===== config.mk =====
export PLATFORM = asap7
export DESIGN_NAME = abs_diff_sched_flat
export DESIGN_NICKNAME = d
export VERILOG_FILES = /design/src/rtl/abs_diff_sched_pkg.sv /design/src/rtl/abs_diff_sched_if.sv /design/src/rtl/abs_diff_sched_abs_sat.sv /design/src/rtl/abs_diff_sched.sv /design/src/flat_wrapper.sv
export SDC_FILE = /design/constraint.sdc
export NUM_CORES = 1
export LEC_CHECK = 0
export ABC_AREA = 1
export BUFFER_PORTS_ARGS = -buffer_cell BUFx4_ASAP7_75t_R
export CORE_UTILIZATION = 53
export CORNER = BC
export DETAILED_ROUTE_END_ITERATION = 10
export PLACE_DENSITY_LB_ADDON = 0.05
export SYNTH_ARGS = -nofsm -noshare
export SYNTH_HDL_FRONTEND = slang
export SYNTH_SLANG_ARGS = --single-unit
export TNS_END_PERCENT = 5

===== constraint.sdc =====
# times in ps, capacitances in fF
create_clock -name i_clk -period 392 [get_ports i_clk]
set_input_delay 58.8 -clock i_clk [delete_from_list [all_inputs] [get_ports i_clk]]
set_output_delay 58.8 -clock i_clk [all_outputs]
set_load 3 [all_outputs]

===== src/rtl/abs_diff_sched_pkg.sv =====
// Shared types and helpers for the abs_diff_sched scheduler.
// Holds the FSM state type and the saturation limit derived from the data width.
package abs_diff_pkg;

  typedef enum logic [1:0] {
    IDLE   = 2'd0,
    CALC_S = 2'd1,
    CALC_L = 2'd2,
    HOLD   = 2'd3
  } sched_state_t;

  // Largest positive value representable in a signed word of the given width
  function automatic int sat_limit(input int width);
    return (1 << (width - 1)) - 1;
  endfunction

endpackage


===== src/rtl/abs_diff_sched_if.sv =====
// Upstream sample and downstream result handshakes for abs_diff_sched.
// o_sat_cnt exists only when ABS_DIFF_SCHED_STATS_EN is defined.
interface abs_diff_sched_if #(
  parameter int DATA_WIDTH = 11,
  parameter int CNT_WIDTH  = 16
);
  logic                         i_sample_valid;
  logic                         o_sample_ready;
  logic signed [DATA_WIDTH-1:0] i_ecg_sample;
  logic signed [DATA_WIDTH-1:0] i_ma_short;
  logic signed [DATA_WIDTH-1:0] i_ma_long;
  logic                         i_ma_short_valid;
  logic                         i_ma_long_valid;
  logic                         o_valid;
  logic                         i_out_ready;
  logic signed [DATA_WIDTH-1:0] o_ecg_sample;
  logic signed [DATA_WIDTH-1:0] o_abs_diff_short;
  logic signed [DATA_WIDTH-1:0] o_abs_diff_long;
  logic                         o_short_ok;
  logic                         o_long_ok;
  logic [CNT_WIDTH-1:0]         o_sample_cnt;
`ifdef ABS_DIFF_SCHED_STATS_EN
  logic [7:0]                   o_sat_cnt;
`endif

  modport slave (
    input  i_sample_valid, i_ecg_sample, i_ma_short, i_ma_long,
    input  i_ma_short_valid, i_ma_long_valid, i_out_ready,
`ifdef ABS_DIFF_SCHED_STATS_EN
    output o_sat_cnt,
`endif
    output o_sample_ready, o_valid, o_ecg_sample, o_abs_diff_short,
    output o_abs_diff_long, o_short_ok, o_long_ok, o_sample_cnt
  );

  modport master (
    output i_sample_valid, i_ecg_sample, i_ma_short, i_ma_long,
    output i_ma_short_valid, i_ma_long_valid, i_out_ready,
`ifdef ABS_DIFF_SCHED_STATS_EN
    input  o_sat_cnt,
`endif
    input  o_sample_ready, o_valid, o_ecg_sample, o_abs_diff_short,
    input  o_abs_diff_long, o_short_ok, o_long_ok, o_sample_cnt
  );

endinterface


===== src/rtl/abs_diff_sched_abs_sat.sv =====
// Combinational |a - b| with saturation to the largest positive signed value.
// The difference is formed one bit wider so it can never overflow.
module abs_sat_unit
  import abs_diff_pkg::*;
#(
  parameter int DATA_WIDTH = 11
) (
  input  logic signed [DATA_WIDTH-1:0] a_i,
  input  logic signed [DATA_WIDTH-1:0] b_i,
  output logic signed [DATA_WIDTH-1:0] abs_o,
  output logic                         sat_o
);

  localparam int                LIMIT_INT = sat_limit(DATA_WIDTH);
  localparam logic [DATA_WIDTH:0] LIMIT   = LIMIT_INT[DATA_WIDTH:0];

  logic signed [DATA_WIDTH:0] diff;
  logic        [DATA_WIDTH:0] mag;

  always_comb begin
    diff  = {a_i[DATA_WIDTH-1], a_i} - {b_i[DATA_WIDTH-1], b_i};
    mag   = diff[DATA_WIDTH] ? $unsigned(-diff) : $unsigned(diff);
    sat_o = (mag > LIMIT);
    abs_o = sat_o ? $signed(LIMIT[DATA_WIDTH-1:0]) : $signed(mag[DATA_WIDTH-1:0]);
  end

endmodule


===== src/rtl/abs_diff_sched.sv =====
// Time-multiplexed |sample - MA_short| / |sample - MA_long| scheduler, one shared unit.
// Optional saturation statistics counter enabled by ABS_DIFF_SCHED_STATS_EN.
module abs_diff_sched
  import abs_diff_pkg::*;
#(
  parameter int DATA_WIDTH = 11,
  parameter int CNT_WIDTH  = 16
) (
  input  logic          i_clk,
  input  logic          i_rst,
  abs_diff_sched_if.slave bus
);

  sched_state_t                 state_q;
  logic signed [DATA_WIDTH-1:0] sample_q, ma_s_q, ma_l_q;
  logic                         ma_s_ok_q, ma_l_ok_q;
  logic signed [DATA_WIDTH-1:0] ecg_q, abs_s_q, abs_l_q;
  logic                         short_ok_q, long_ok_q;
  logic [CNT_WIDTH-1:0]         cnt_q;

  logic signed [DATA_WIDTH-1:0] op_b;
  logic                         op_ok;
  logic signed [DATA_WIDTH-1:0] unit_abs;
  logic                         unit_sat;

  // Operand mux: the short slot is the default, CALC_L switches to the long average
  assign op_b  = (state_q == CALC_L) ? ma_l_q    : ma_s_q;
  assign op_ok = (state_q == CALC_L) ? ma_l_ok_q : ma_s_ok_q;

  abs_sat_unit #(.DATA_WIDTH(DATA_WIDTH)) u_abs (
    .a_i   (sample_q),
    .b_i   (op_b),
    .abs_o (unit_abs),
    .sat_o (unit_sat)
  );

  always_ff @(posedge i_clk or posedge i_rst) begin
    if (i_rst) begin
      state_q    <= IDLE;
      sample_q   <= '0;
      ma_s_q     <= '0;
      ma_l_q     <= '0;
      ma_s_ok_q  <= 1'b0;
      ma_l_ok_q  <= 1'b0;
      ecg_q      <= '0;
      abs_s_q    <= '0;
      abs_l_q    <= '0;
      short_ok_q <= 1'b0;
      long_ok_q  <= 1'b0;
      cnt_q      <= '0;
    end else begin
      case (state_q)
        IDLE: if (bus.i_sample_valid) begin
          sample_q  <= bus.i_ecg_sample;
          ma_s_q    <= bus.i_ma_short;
          ma_l_q    <= bus.i_ma_long;
          ma_s_ok_q <= bus.i_ma_short_valid;
          ma_l_ok_q <= bus.i_ma_long_valid;
          state_q   <= CALC_S;
        end
        CALC_S: begin
          abs_s_q    <= op_ok ? unit_abs : '0;
          short_ok_q <= op_ok;
          state_q    <= CALC_L;
        end
        CALC_L: begin
          abs_l_q   <= op_ok ? unit_abs : '0;
          long_ok_q <= op_ok;
          ecg_q     <= sample_q;
          state_q   <= HOLD;
        end
        HOLD: if (bus.i_out_ready) begin
          cnt_q   <= cnt_q + 1'b1;
          state_q <= IDLE;
        end
        default: state_q <= IDLE;
      endcase
    end
  end

  // Ready is masked while reset is held so nothing is offered before release
  assign bus.o_sample_ready   = (state_q == IDLE) && !i_rst;
  assign bus.o_valid          = (state_q == HOLD);
  assign bus.o_ecg_sample     = ecg_q;
  assign bus.o_abs_diff_short = abs_s_q;
  assign bus.o_abs_diff_long  = abs_l_q;
  assign bus.o_short_ok       = short_ok_q;
  assign bus.o_long_ok        = long_ok_q;
  assign bus.o_sample_cnt     = cnt_q;

`ifdef ABS_DIFF_SCHED_STATS_EN
  logic [7:0] sat_cnt_q;

  always_ff @(posedge i_clk or posedge i_rst) begin
    if (i_rst) begin
      sat_cnt_q <= '0;
    end else if ((state_q == CALC_S || state_q == CALC_L) && op_ok && unit_sat
                 && sat_cnt_q != 8'hFF) begin
      sat_cnt_q <= sat_cnt_q + 8'd1;
    end
  end

  assign bus.o_sat_cnt = sat_cnt_q;
`endif

endmodule


===== src/flat_wrapper.sv =====
// flat-port wrapper written by rule: the top's interface ports become plain ports
module abs_diff_sched_flat import abs_diff_pkg::*;
#(
  parameter int DATA_WIDTH = 11,
  parameter int CNT_WIDTH  = 16
)
  (i_clk, i_rst, bus_i_sample_valid, bus_i_ecg_sample, bus_i_ma_short, bus_i_ma_long, bus_i_ma_short_valid, bus_i_ma_long_valid, bus_i_out_ready, bus_o_sample_ready, bus_o_valid, bus_o_ecg_sample, bus_o_abs_diff_short, bus_o_abs_diff_long, bus_o_short_ok, bus_o_long_ok, bus_o_sample_cnt);
  abs_diff_sched_if #(.DATA_WIDTH(DATA_WIDTH), .CNT_WIDTH(CNT_WIDTH)) bus_i ();
  input  logic i_clk;
  input  logic i_rst;
  input wire logic [$bits(bus_i.i_sample_valid)-1:0] bus_i_sample_valid;
  input wire logic [$bits(bus_i.i_ecg_sample)-1:0] bus_i_ecg_sample;
  input wire logic [$bits(bus_i.i_ma_short)-1:0] bus_i_ma_short;
  input wire logic [$bits(bus_i.i_ma_long)-1:0] bus_i_ma_long;
  input wire logic [$bits(bus_i.i_ma_short_valid)-1:0] bus_i_ma_short_valid;
  input wire logic [$bits(bus_i.i_ma_long_valid)-1:0] bus_i_ma_long_valid;
  input wire logic [$bits(bus_i.i_out_ready)-1:0] bus_i_out_ready;
  output wire logic [$bits(bus_i.o_sample_ready)-1:0] bus_o_sample_ready;
  output wire logic [$bits(bus_i.o_valid)-1:0] bus_o_valid;
  output wire logic [$bits(bus_i.o_ecg_sample)-1:0] bus_o_ecg_sample;
  output wire logic [$bits(bus_i.o_abs_diff_short)-1:0] bus_o_abs_diff_short;
  output wire logic [$bits(bus_i.o_abs_diff_long)-1:0] bus_o_abs_diff_long;
  output wire logic [$bits(bus_i.o_short_ok)-1:0] bus_o_short_ok;
  output wire logic [$bits(bus_i.o_long_ok)-1:0] bus_o_long_ok;
  output wire logic [$bits(bus_i.o_sample_cnt)-1:0] bus_o_sample_cnt;
  assign bus_i.i_sample_valid = bus_i_sample_valid;
  assign bus_i.i_ecg_sample = bus_i_ecg_sample;
  assign bus_i.i_ma_short = bus_i_ma_short;
  assign bus_i.i_ma_long = bus_i_ma_long;
  assign bus_i.i_ma_short_valid = bus_i_ma_short_valid;
  assign bus_i.i_ma_long_valid = bus_i_ma_long_valid;
  assign bus_i.i_out_ready = bus_i_out_ready;
  assign bus_o_sample_ready = bus_i.o_sample_ready;
  assign bus_o_valid = bus_i.o_valid;
  assign bus_o_ecg_sample = bus_i.o_ecg_sample;
  assign bus_o_abs_diff_short = bus_i.o_abs_diff_short;
  assign bus_o_abs_diff_long = bus_i.o_abs_diff_long;
  assign bus_o_short_ok = bus_i.o_short_ok;
  assign bus_o_long_ok = bus_i.o_long_ok;
  assign bus_o_sample_cnt = bus_i.o_sample_cnt;
  abs_diff_sched #(.DATA_WIDTH(DATA_WIDTH), .CNT_WIDTH(CNT_WIDTH)) u_core (.i_clk(i_clk), .i_rst(i_rst), .bus(bus_i));
endmodule

==> summary.md, run 1 <==
| Metric | Value |
|---|---|
| Area Growth Syn to Fin | `25.94%` |
| Top Layer Used | `M5` |
| Vias/cell | `6.463` |
| Final slew viol count | `0` |
| First-pass GRT wire length | `2596 µm` |
| Total length of routed M3 wires | `794 µm` |
| Ys Warns | `1` |
| Top cell by count, worst path | `OAI21x1` |
| TritonCTS Buffers | `9` |
| # H-tree levels | `3` |
| Run status | `complete, no violations` |
| Multi-input gate area | `42.15 µm²` |
| CP max FO | `6` |
| Post-Syn Area | `80.76 µm²` |
| Crit start category | `register` |
| CTS Sinks | `86` |
| Max cap viols | `0` |
| Die width | `14.34 µm` |
| Reg2reg path depth | `20` |
| Max Buffers Root-to-Sink | `2` |
| WL/cell | `1.802 µm` |
| Yosys cell types | `30` |
| Crit path max-delay cell type | `DFFASRHQNx1` |
| Core Rows | `45` |
| Fraction of layout cells with a size suffix above 1 | `27.69%` |
| DPL Wire Length | `1234 µm` |
| CP delay by family, top | `compound AO/OA/AOI/OAI gates` |
| RSZ-0062 raised after global routing | `yes` |
| Iter 0 DRT Violations | `149` |
| Sequential-to-total area share from yosys stat | `40.37%` |
| Slew headroom | `47.53%` |
| Fillers | `829` |
| Syn_area_per_cell | `0.1355 µm²` |
| Router iterations before antenna repair | `4` |
| Post-Route WL | `1620 µm` |
| Number of diodes | `0` |
| Worst Tran Pin Value | `167.9 ps` |
| Arr. time, crit path | `426 ps` |
| Nets | `846` |
| Fin. Hold Viols | `0` |
| CP Class | `register to register` |
| Crit. End Element | `register` |
| Pin count of the biggest net entering global routing | `66` |
| Die height | `14.34 µm` |
| Setup-failing EPs final | `0` |
| Clock input transition at the sequential cells of the worst setup and hold paths | `20 ps` |
| FMAX | `2.601 GHz` |
| Register bit total from synthesis | `86` |
| IO Pins | `92` |
| Gpl congestion | `0.5652` |
| Antenna viol nets, final | `0` |
| Total number of vias | `5810` |
| Initial core utilization | `53.99%` |
| Overflow after GRT | `0` |
| Fin crit share | `98.08%` |
| Min cycle time layout | `384.5 ps` |
| Req. time, crit path | `434 ps` |
| Core ar. | `149.6 µm²` |
| Buf+Inv Stages, Crit Path | `5` |
| CP Depth | `20` |
| Setup Skew | `3.525 ps` |
| Routed length on M2 | `616 µm` |
| CTS tree | `built` |
| Vias in the first global route | `5479` |
| DRC violations left | `0` |
| Flip-flop and latch area | `32.60 µm²` |
| Clock Latency Late Sink | `49 ps` |
| Die area | `205.8 µm²` |
| Cells after synthesis | `596` |
| Worst-path cell chain | `BUFx10 -> BUFx6f -> NAND3x2 -> NAND2x1 -> FAx1 -> OAI21x1 -> OAI21x1 -> AOI21x1 -> OAI21x1 -> NAND2x1 -> AO21x1 -> FAx1 -> INVx2 -> OAI21x1 -> INVx1 -> AOI21x1 -> AOI21x1 -> BUFx6f -> NOR3x2 -> OAI21x1` |
| PortBufs | `89` |
| Tot GR Track Use | `9.673%` |
| Most frequent cells in the layout | `99 x BUFx4, 97 x INVx1, 86 x DFFASRHQNx1, 86 x TIEHIx1, 60 x NAND2x1` |
| M4 wire len | `147 µm` |
| Util after Layout | `67.99%` |
| Hold_buf cts | `0` |
| Worst path max stage delay | `48 ps` |
| Worst Hold Class | `input pin to async pin` |
| Most common cell after layout, fill and taps aside | `BUFx4` |
| CTS root buffer | `BUFx4` |
==> final cells by class <==
type	instances	share of cell area (%)
Clock buffer	12	1.319
Clock inverter	3	0.2294
Inverter	102	4.630
Multi-Input combinational cell	378	41.44
Sequential cell	86	32.05
Tap cell	90	2.580
Tie cell	88	3.784
Timing Repair Buffer	140	13.96
==> metrics by stage <==
stage          setup TNS, ps  hold WS [ps]  setup slack, ps  instance area [µm²]  instances
2_1_floorplan         -25.91         45.27           -4.108                84.71        682
3_3_place_gp          -208.1         46.80           -15.29                94.95        846
3_5_place_dp          -439.8         47.21           -27.28                94.95        846
4_1_cts                    0         26.29            1.043                97.34        868
5_1_grt               -119.5         24.51           -8.369                101.7        899
6_report                   0         25.31            7.513                101.7        899
==> kinds of logic (layout without fill, tap and decap cells) <==
group / count (synthesis) / in the layout / synth area share, %
and+or+nand+nor: 184 / 184 / 22.89
AOI/OAI and AO/OA: 161 / 161 / 20.94
buffers and inverters: 130 / 257 / 9.027
DFF: 86 / 86 / 40.37
xor gates and xnor gates: 31 / 31 / 6.156
adders and majority gates: 2 / 2 / 0.5055
other: 2 / 88 / 0.1083
==> cells in the mapped netlist <==
| cell type | count | area share, % |
|---|---|---|
| AND5x1 | 1 | 0.14 |
| XNOR2x2 | 3 | 0.60 |
| AO21x1 | 59 | 6.4 |
| NOR2x2 | 3 | 0.54 |
| FAx1 | 2 | 0.51 |
| BUFx2 | 20 | 1.8 |
| BUFx4f | 2 | 0.29 |
| TIEHIx1 | 1 | 0.054 |
| NOR3x1 | 9 | 1.8 |
| AND4x1 | 3 | 0.38 |
| NAND3x1 | 17 | 3.4 |
| NAND2x1 | 61 | 6.6 |
| INVx8 | 1 | 0.18 |
| BUFx3 | 2 | 0.22 |
| DFFASRHQNx1 | 86 | 40 |
| OA21x2 | 10 | 1.3 |
| TIELOx1 | 1 | 0.054 |
| XOR2x2 | 28 | 5.6 |
| AND2x2 | 8 | 0.87 |
| OAI21x1 | 53 | 7.7 |
| BUFx12f | 2 | 0.65 |
| BUFx6f | 2 | 0.36 |
| INVx1 | 98 | 5.3 |
| OR4x1 | 1 | 0.13 |
| AOI21x1 | 39 | 5.6 |
| AND3x1 | 33 | 3.6 |
| OR5x1 | 1 | 0.14 |
| NOR2x1 | 46 | 5.0 |
| INVx2 | 3 | 0.22 |
| NOR3x2 | 1 | 0.36 |
==> final timing paths <==
| path | slack, ps | from | endpoint |
|---|---|---|---|
| max | 8 | u_core.state_q[0]$_DFFE_PP0P_ | u_core.bus.o_abs_diff_short[3]$_DFFE_PP0P_ |
| min | 25 | i_rst | u_core.bus.o_sample_cnt[15]$_DFFE_PP0P_ |
| max reg2reg | 8 | u_core.state_q[0]$_DFFE_PP0P_ | u_core.bus.o_abs_diff_short[3]$_DFFE_PP0P_ |
| min reg2reg | 48 | u_core.bus.o_abs_diff_short[8]$_DFFE_PP0P_ | u_core.bus.o_abs_diff_short[8]$_DFFE_PP0P_ |
| max in group asynchronous | 262 | i_rst | u_core.sample_q[2]$_DFFE_PP0P_ |
| min in group i_clk | 28 | bus_i_ecg_sample[8] | u_core.sample_q[8]$_DFFE_PP0P_ |
==> sequential cells by signal, summed over array words and instances (netlist names) <==
register / count
u_core.bus.o_sample_cnt: 16
u_core.bus.o_ecg_sample: 11
u_core.ma_l_q: 11
u_core.ma_s_q: 11
u_core.sample_q: 11
u_core.bus.o_abs_diff_long: 10
u_core.bus.o_abs_diff_short: 10
u_core.state_q: 2
u_core.bus.o_long_ok: 1
u_core.bus.o_short_ok: 1
u_core.ma_l_ok_q: 1
u_core.ma_s_ok_q: 1
==> routing by layer <==
metal,up-vias,track usage (%)
M1,2209,-
M2,3217,22.64
M3,328,18.78
M4,56,2.589
M5,0,3.511
M6,0,0
M7,-,0
==> repair_timing <==
item	4_1_cts	5_1_grt
resized for setup	2	15
pin swaps	2	22
setup buffers	7	30
cloned	0	1
endpoints found under the setup margin	20	20
Power of run 1 is left out: the tool's default activity adds up to more than one toggle a clock period on the data nets, which glitch-free logic cannot reach.
==> run 2, diff against run 1 <==
--- a/config.mk
+++ b/config.mk
@@ -7,6 +7,7 @@
 export LEC_CHECK = 0
 export ABC_AREA = 1
 export BUFFER_PORTS_ARGS = -buffer_cell BUFx4_ASAP7_75t_R
+export CORE_ASPECT_RATIO = 1.4
 export CORE_UTILIZATION = 53
 export CORNER = BC
 export DETAILED_ROUTE_END_ITERATION = 10
==> summary.md, run 2 (same netlist as run 1, synthesis figures left out) <==
| Metric | Value |
|---|---|
| Worst Tran Pin Value | `146.3 ps` |
| Core Rows | `53` |
| Crit. End Element | `register` |
| Setup-failing EPs final | `0` |
| Nets | `816` |
| Crit start category | `register` |
| Max cap viols | `0` |
| Area Growth Syn to Fin | `21.72%` |
| Clock Latency Late Sink | `49 ps` |
| Arr. time, crit path | `427 ps` |
| # H-tree levels | `3` |
| Gpl congestion | `0.6123` |
| Fraction of layout cells with a size suffix above 1 | `23.72%` |
| CP Class | `register to register` |
| Req. time, crit path | `434 ps` |
| Min cycle time layout | `384.9 ps` |
| CTS tree | `built` |
| Number of diodes | `0` |
| Multi-input gate area | `40.91 µm²` |
| TritonCTS Buffers | `9` |
| DRC violations left | `0` |
| Tot GR Track Use | `9.513%` |
| Die width | `12.43 µm` |
| FMAX | `2.598 GHz` |
| Slew headroom | `54.29%` |
| Die height | `16.61 µm` |
| CP max FO | `19` |
| Die area | `206.4 µm²` |
| Setup Skew | `3.756 ps` |
| Total number of vias | `5543` |
| Hold_buf cts | `0` |
| CTS root buffer | `BUFx4` |
| Fin crit share | `98.18%` |
| Fillers | `834` |
| Final slew viol count | `0` |
| M4 wire len | `115 µm` |
| Most common cell after layout, fill and taps aside | `BUFx4` |
| Post-Route WL | `1541 µm` |
| Initial core utilization | `54.43%` |
| Overflow after GRT | `0` |
| Iter 0 DRT Violations | `68` |
| Vias/cell | `6.256` |
| Run status | `complete, no violations` |
| Pin count of the biggest net entering global routing | `87` |
| Most frequent cells in the layout | `98 x BUFx4, 97 x INVx1, 86 x DFFASRHQNx1, 86 x TIEHIx1, 61 x NAND2x1` |
| Setup TNS | `0 ps` |
| Util after Layout | `66.25%` |
| Core ar. | `148.4 µm²` |
| First-pass GRT wire length | `2553 µm` |
| Router iterations before antenna repair | `3` |
| Routed length on M2 | `526 µm` |
| IO Pins | `92` |
| DPL Wire Length | `1246 µm` |
| Flip-flop and latch area | `32.60 µm²` |
| Clock input transition at the sequential cells of the worst setup and hold paths | `20 ps` |
| CTS Sinks | `86` |
| RSZ-0062 raised after global routing | `yes` |
| Top Layer Used | `M5` |
| Max Buffers Root-to-Sink | `2` |
| Vias in the first global route | `5356` |
| Fin. Hold Viols | `0` |
| Worst Hold Class | `input pin to register` |
| Antenna viol nets, final | `0` |
| PortBufs | `89` |
| WL/cell | `1.739 µm` |
| Total length of routed M3 wires | `843 µm` |
| Max reg flops | `16` |
## run 2: cell types whose count changed in the layout (fill, tap and decap cells not counted), moves of 2 or more
cell | previous run | this run
NAND3x1 | 13 | 16
BUFx4f | 0 | 3
INVx4 | 2 | 0
BUFx6f | 9 | 7
NOR3x1 | 3 | 9
BUFx3 | 40 | 11
NAND3x2 | 4 | 1
INVx5 | 0 | 2
NOR3x2 | 7 | 1
## run 2: final timing paths
| check | from | to | slack (ps) | cells past startpoint |
|---|---|---|---|---|
| hold reg to reg | u_core.bus.o_abs_diff_short[1]$_DFFE_PP0P_ | u_core.bus.o_abs_diff_short[1]$_DFFE_PP0P_ | 46 | 2 |
| max in group asynchronous | i_rst | u_core.ma_s_q[2]$_DFFE_PP0P_ | 305 | 3 |
| setup reg to reg | u_core.state_q[1]$_DFFE_PP0P_ | u_core.bus.o_abs_diff_short[7]$_DFFE_PP0P_ | 7 | 18 |
| setup / recovery | u_core.state_q[1]$_DFFE_PP0P_ | u_core.bus.o_abs_diff_short[7]$_DFFE_PP0P_ | 7 | 18 |
| min in group asynchronous | i_rst | u_core.sample_q[8]$_DFFE_PP0P_ | 36 | 3 |
| hold / removal | bus_i_ecg_sample[8] | u_core.sample_q[8]$_DFFE_PP0P_ | 27 | 2 |
## run 2: metal layers
metal / up-vias / GRT usage [%]
M5: 0 / 3.108
M2: 3098 / 19.88
M7: - / 0
M1: 2158 / -
M3: 229 / 20.59
M4: 58 / 2.640
M6: 0 / 0
## run 2: worst max-delay path, cell delays in order, from the launching register on
cell,delay [ps]
DFFASRHQNx1,52
BUFx6f,24
BUFx4f,25
OAI21x1,19
NAND2x1,14
NAND2x1,17
OAI21x1,10
AOI21x1,20
OAI21x1,13
NAND2x1,9
AO21x1,17
FAx1,20
INVx2,19
OAI21x1,18
NAND3x1,31
NOR3x2,22
BUFx6f,20
NOR3x1,13
OAI21x1,8
## run 2: cell type report
type,instances,share of cell area (%)
tap,106,3.144
timing repair buffer,110,11.61
inverter,102,4.717
clock buffer,12,1.468
tie,88,3.916
sequential,86,33.17
clock inverter,4,0.3560
multi-input combinational,378,41.62
## run 2: what timing repair did
action,CTS,global route
setup buffers,0,5
setup endpoints to repair,0,20
hold endpoints to repair,0,0
resized for setup,0,8
## run 2: stage by stage
stage                     setup WS (ps)  hold WS [ps]  instance area, µm²  std cells
after floorplan                  -4.108         45.27               84.71        682
after global placement            12.22         46.72               95.79        865
after detailed placement          4.502         46.89               95.79        865
after CTS                         2.172         25.78               97.58        881
after global routing             -8.341         24.25               98.30        886
final                             7.119         27.41               98.30        886
Power of run 2 is left out for the same reason.
==> run 3, diff against run 2 <==
--- a/config.mk
+++ b/config.mk
@@ -7,11 +7,10 @@
 export LEC_CHECK = 0
 export ABC_AREA = 1
 export BUFFER_PORTS_ARGS = -buffer_cell BUFx4_ASAP7_75t_R
-export CORE_ASPECT_RATIO = 1.4
 export CORE_UTILIZATION = 53
 export CORNER = BC
 export DETAILED_ROUTE_END_ITERATION = 10
-export PLACE_DENSITY_LB_ADDON = 0.05
+export PLACE_DENSITY = 0.79
 export SYNTH_ARGS = -nofsm -noshare
 export SYNTH_HDL_FRONTEND = slang
 export SYNTH_SLANG_ARGS = --single-unit
==> summary.md, run 3 (same netlist as run 1, synthesis figures left out) <==
| Metric | Value |
|---|---|
| Hold_sp | `bus_i_ma_short[8]` |
| CTS root buffer | `BUFx4` |
| RSZ-0062 raised after global routing | `yes` |
| CTS Sinks | `86` |
| PortBufs | `89` |
| Tot GR Track Use | `9.903%` |
| Min cycle time layout | `389.9 ps` |
| Router iterations before antenna repair | `4` |
| First-pass GRT wire length | `2643 µm` |
| Die height | `14.34 µm` |
| Nets | `828` |
| Vias in the first global route | `5442` |
| Slew headroom | `62.51%` |
| Worst Hold Class | `input pin to register` |
| Max cap viols | `0` |
| Arr. time, crit path | `426 ps` |
| WL/cell | `1.819 µm` |
| Number of diodes | `0` |
| Clock Latency Late Sink | `50 ps` |
| CP Class | `register to register` |
| Most frequent cells in the layout | `99 x BUFx4, 97 x INVx1, 86 x DFFASRHQNx1, 86 x TIEHIx1, 60 x NAND2x1` |
| CP max FO | `8` |
| Crit start category | `register` |
| Overflow after GRT | `0` |
| # H-tree levels | `3` |
| Setup WS pre-CTS | `-22.63 ps` |
| Worst Tran Pin Value | `120.0 ps` |
| FMAX | `2.565 GHz` |
| CTS tree | `built` |
| Req. time, crit path | `428 ps` |
| Vias/cell | `6.350` |
| IO Pins | `92` |
| Gpl congestion | `0.5439` |
| Most common cell after layout, fill and taps aside | `BUFx4` |
| Die area | `205.8 µm²` |
| Fin. Hold Viols | `0` |
| Max reg flops | `16` |
| Initial core utilization | `53.99%` |
| Max Buffers Root-to-Sink | `2` |
| Fin crit share | `99.47%` |
| Hold slack | `26.00 ps` |
| Multi-input gate area | `40.97 µm²` |
| Post-Route WL | `1604 µm` |
| TritonCTS Buffers | `9` |
| Clock input transition at the sequential cells of the worst setup and hold paths | `22 ps` |
| Hold_buf cts | `0` |
| Flip-flop and latch area | `32.60 µm²` |
| Pin count of the biggest net entering global routing | `87` |
| Die width | `14.34 µm` |
| Setup-failing EPs final | `0` |
| Area Growth Syn to Fin | `22.82%` |
| Antenna viol nets, final | `0` |
| Core Rows | `45` |
| Crit. End Element | `register` |
| Setup ws final | `2.089 ps` |
| Fillers | `813` |
| DRC violations left | `0` |
| Run status | `complete, no violations` |
| Total number of vias | `5601` |
| Iter 0 DRT Violations | `109` |
| Fraction of layout cells with a size suffix above 1 | `25.00%` |
| Final slew viol count | `0` |
| DPL Wire Length | `1250 µm` |
| Worst setup startpoint | `u_core.state_q[1]$_DFFE_PP0P_` |
| Core ar. | `149.6 µm²` |
| R2r startpoint | `u_core.state_q[1]$_DFFE_PP0P_` |
| Setup Skew | `3.929 ps` |
## run 3: changes by cell type in the layout (fill, tap and decap cells not counted), moves of 2 or more
| cell | before | now |
|---|---|---|
| INVx4 | 0 | 2 |
| BUFx3 | 11 | 25 |
| BUFx4f | 3 | 0 |
| BUFx8 | 3 | 0 |
## run 3: metal layers
metal,GRT usage [%],wire [µm],vias to the layer above
M7,0,0,-
M3,20.00,808,344
M1,-,-,2182
M4,3.198,174,61
M6,0,0,0
M2,22.01,565,3014
M5,3.273,56,0
## run 3: through the flow
| step | TNS [ps] | std cells | instance area (µm²) | util [%] |
|---|---|---|---|---|
| after floorplan | -25.91 | 682 | 84.71 | - |
| after global placement | -102.2 | 846 | 95.12 | 63.59 |
| after detailed placement | -359.1 | 846 | 95.12 | 63.59 |
| after CTS | 0 | 864 | 97.50 | 65.18 |
| after global routing | -125.1 | 882 | 99.19 | 66.31 |
| final | 0 | 882 | 99.19 | 66.31 |
## run 3: cell type report
class | instances | area share, %
clock buffers | 9 | 0.9261
tie cells | 88 | 3.881
flip-flops and latches | 86 | 32.87
inverters | 102 | 4.704
well taps | 90 | 2.646
repair buffers | 122 | 12.55
clock inverters | 7 | 1.117
multi-input cells | 378 | 41.31
## run 3: path summary, 6_finish.rpt
| kind | to | slack, ps | cells past startpoint |
|---|---|---|---|
| max | u_core.bus.o_abs_diff_long[8]$_DFFE_PP0P_ | 2 | 19 |
| min | u_core.ma_s_q[8]$_DFFE_PP0P_ | 26 | 2 |
| max reg2reg | u_core.bus.o_abs_diff_long[8]$_DFFE_PP0P_ | 2 | 19 |
| min reg2reg | u_core.bus.o_ecg_sample[4]$_DFFE_PP0P_ | 47 | 2 |
| max in group asynchronous | u_core.sample_q[4]$_DFFE_PP0P_ | 313 | 3 |
| min in group asynchronous | u_core.bus.o_sample_cnt[7]$_DFFE_PP0P_ | 40 | 3 |
## run 3: repair_timing
item / in CTS / in global routing
pin swaps: 1 / 13
gates resized for setup: 2 / 3
gates cloned: 0 / 1
setup buffers: 2 / 17
setup endpoints to repair: 20 / 20
## run 3: worst max-delay path, cell delays in order (launching register included)
cell,delay (ps)
DFFASRHQNx1,59
BUFx10,28
NOR2x2,17
NOR2x1,10
AO21x1,21
XOR2x2,30
INVx3,8
AOI21x1,11
OAI21x1,13
NAND2x1,9
AO21x1,19
FAx1,22
INVx2,20
OAI21x1,15
NAND3x1,24
BUFx3,20
OAI21x1,10
NAND2x2,16
OAI21x1,10
NAND2x1,12
Power of run 3 is left out for the same reason.
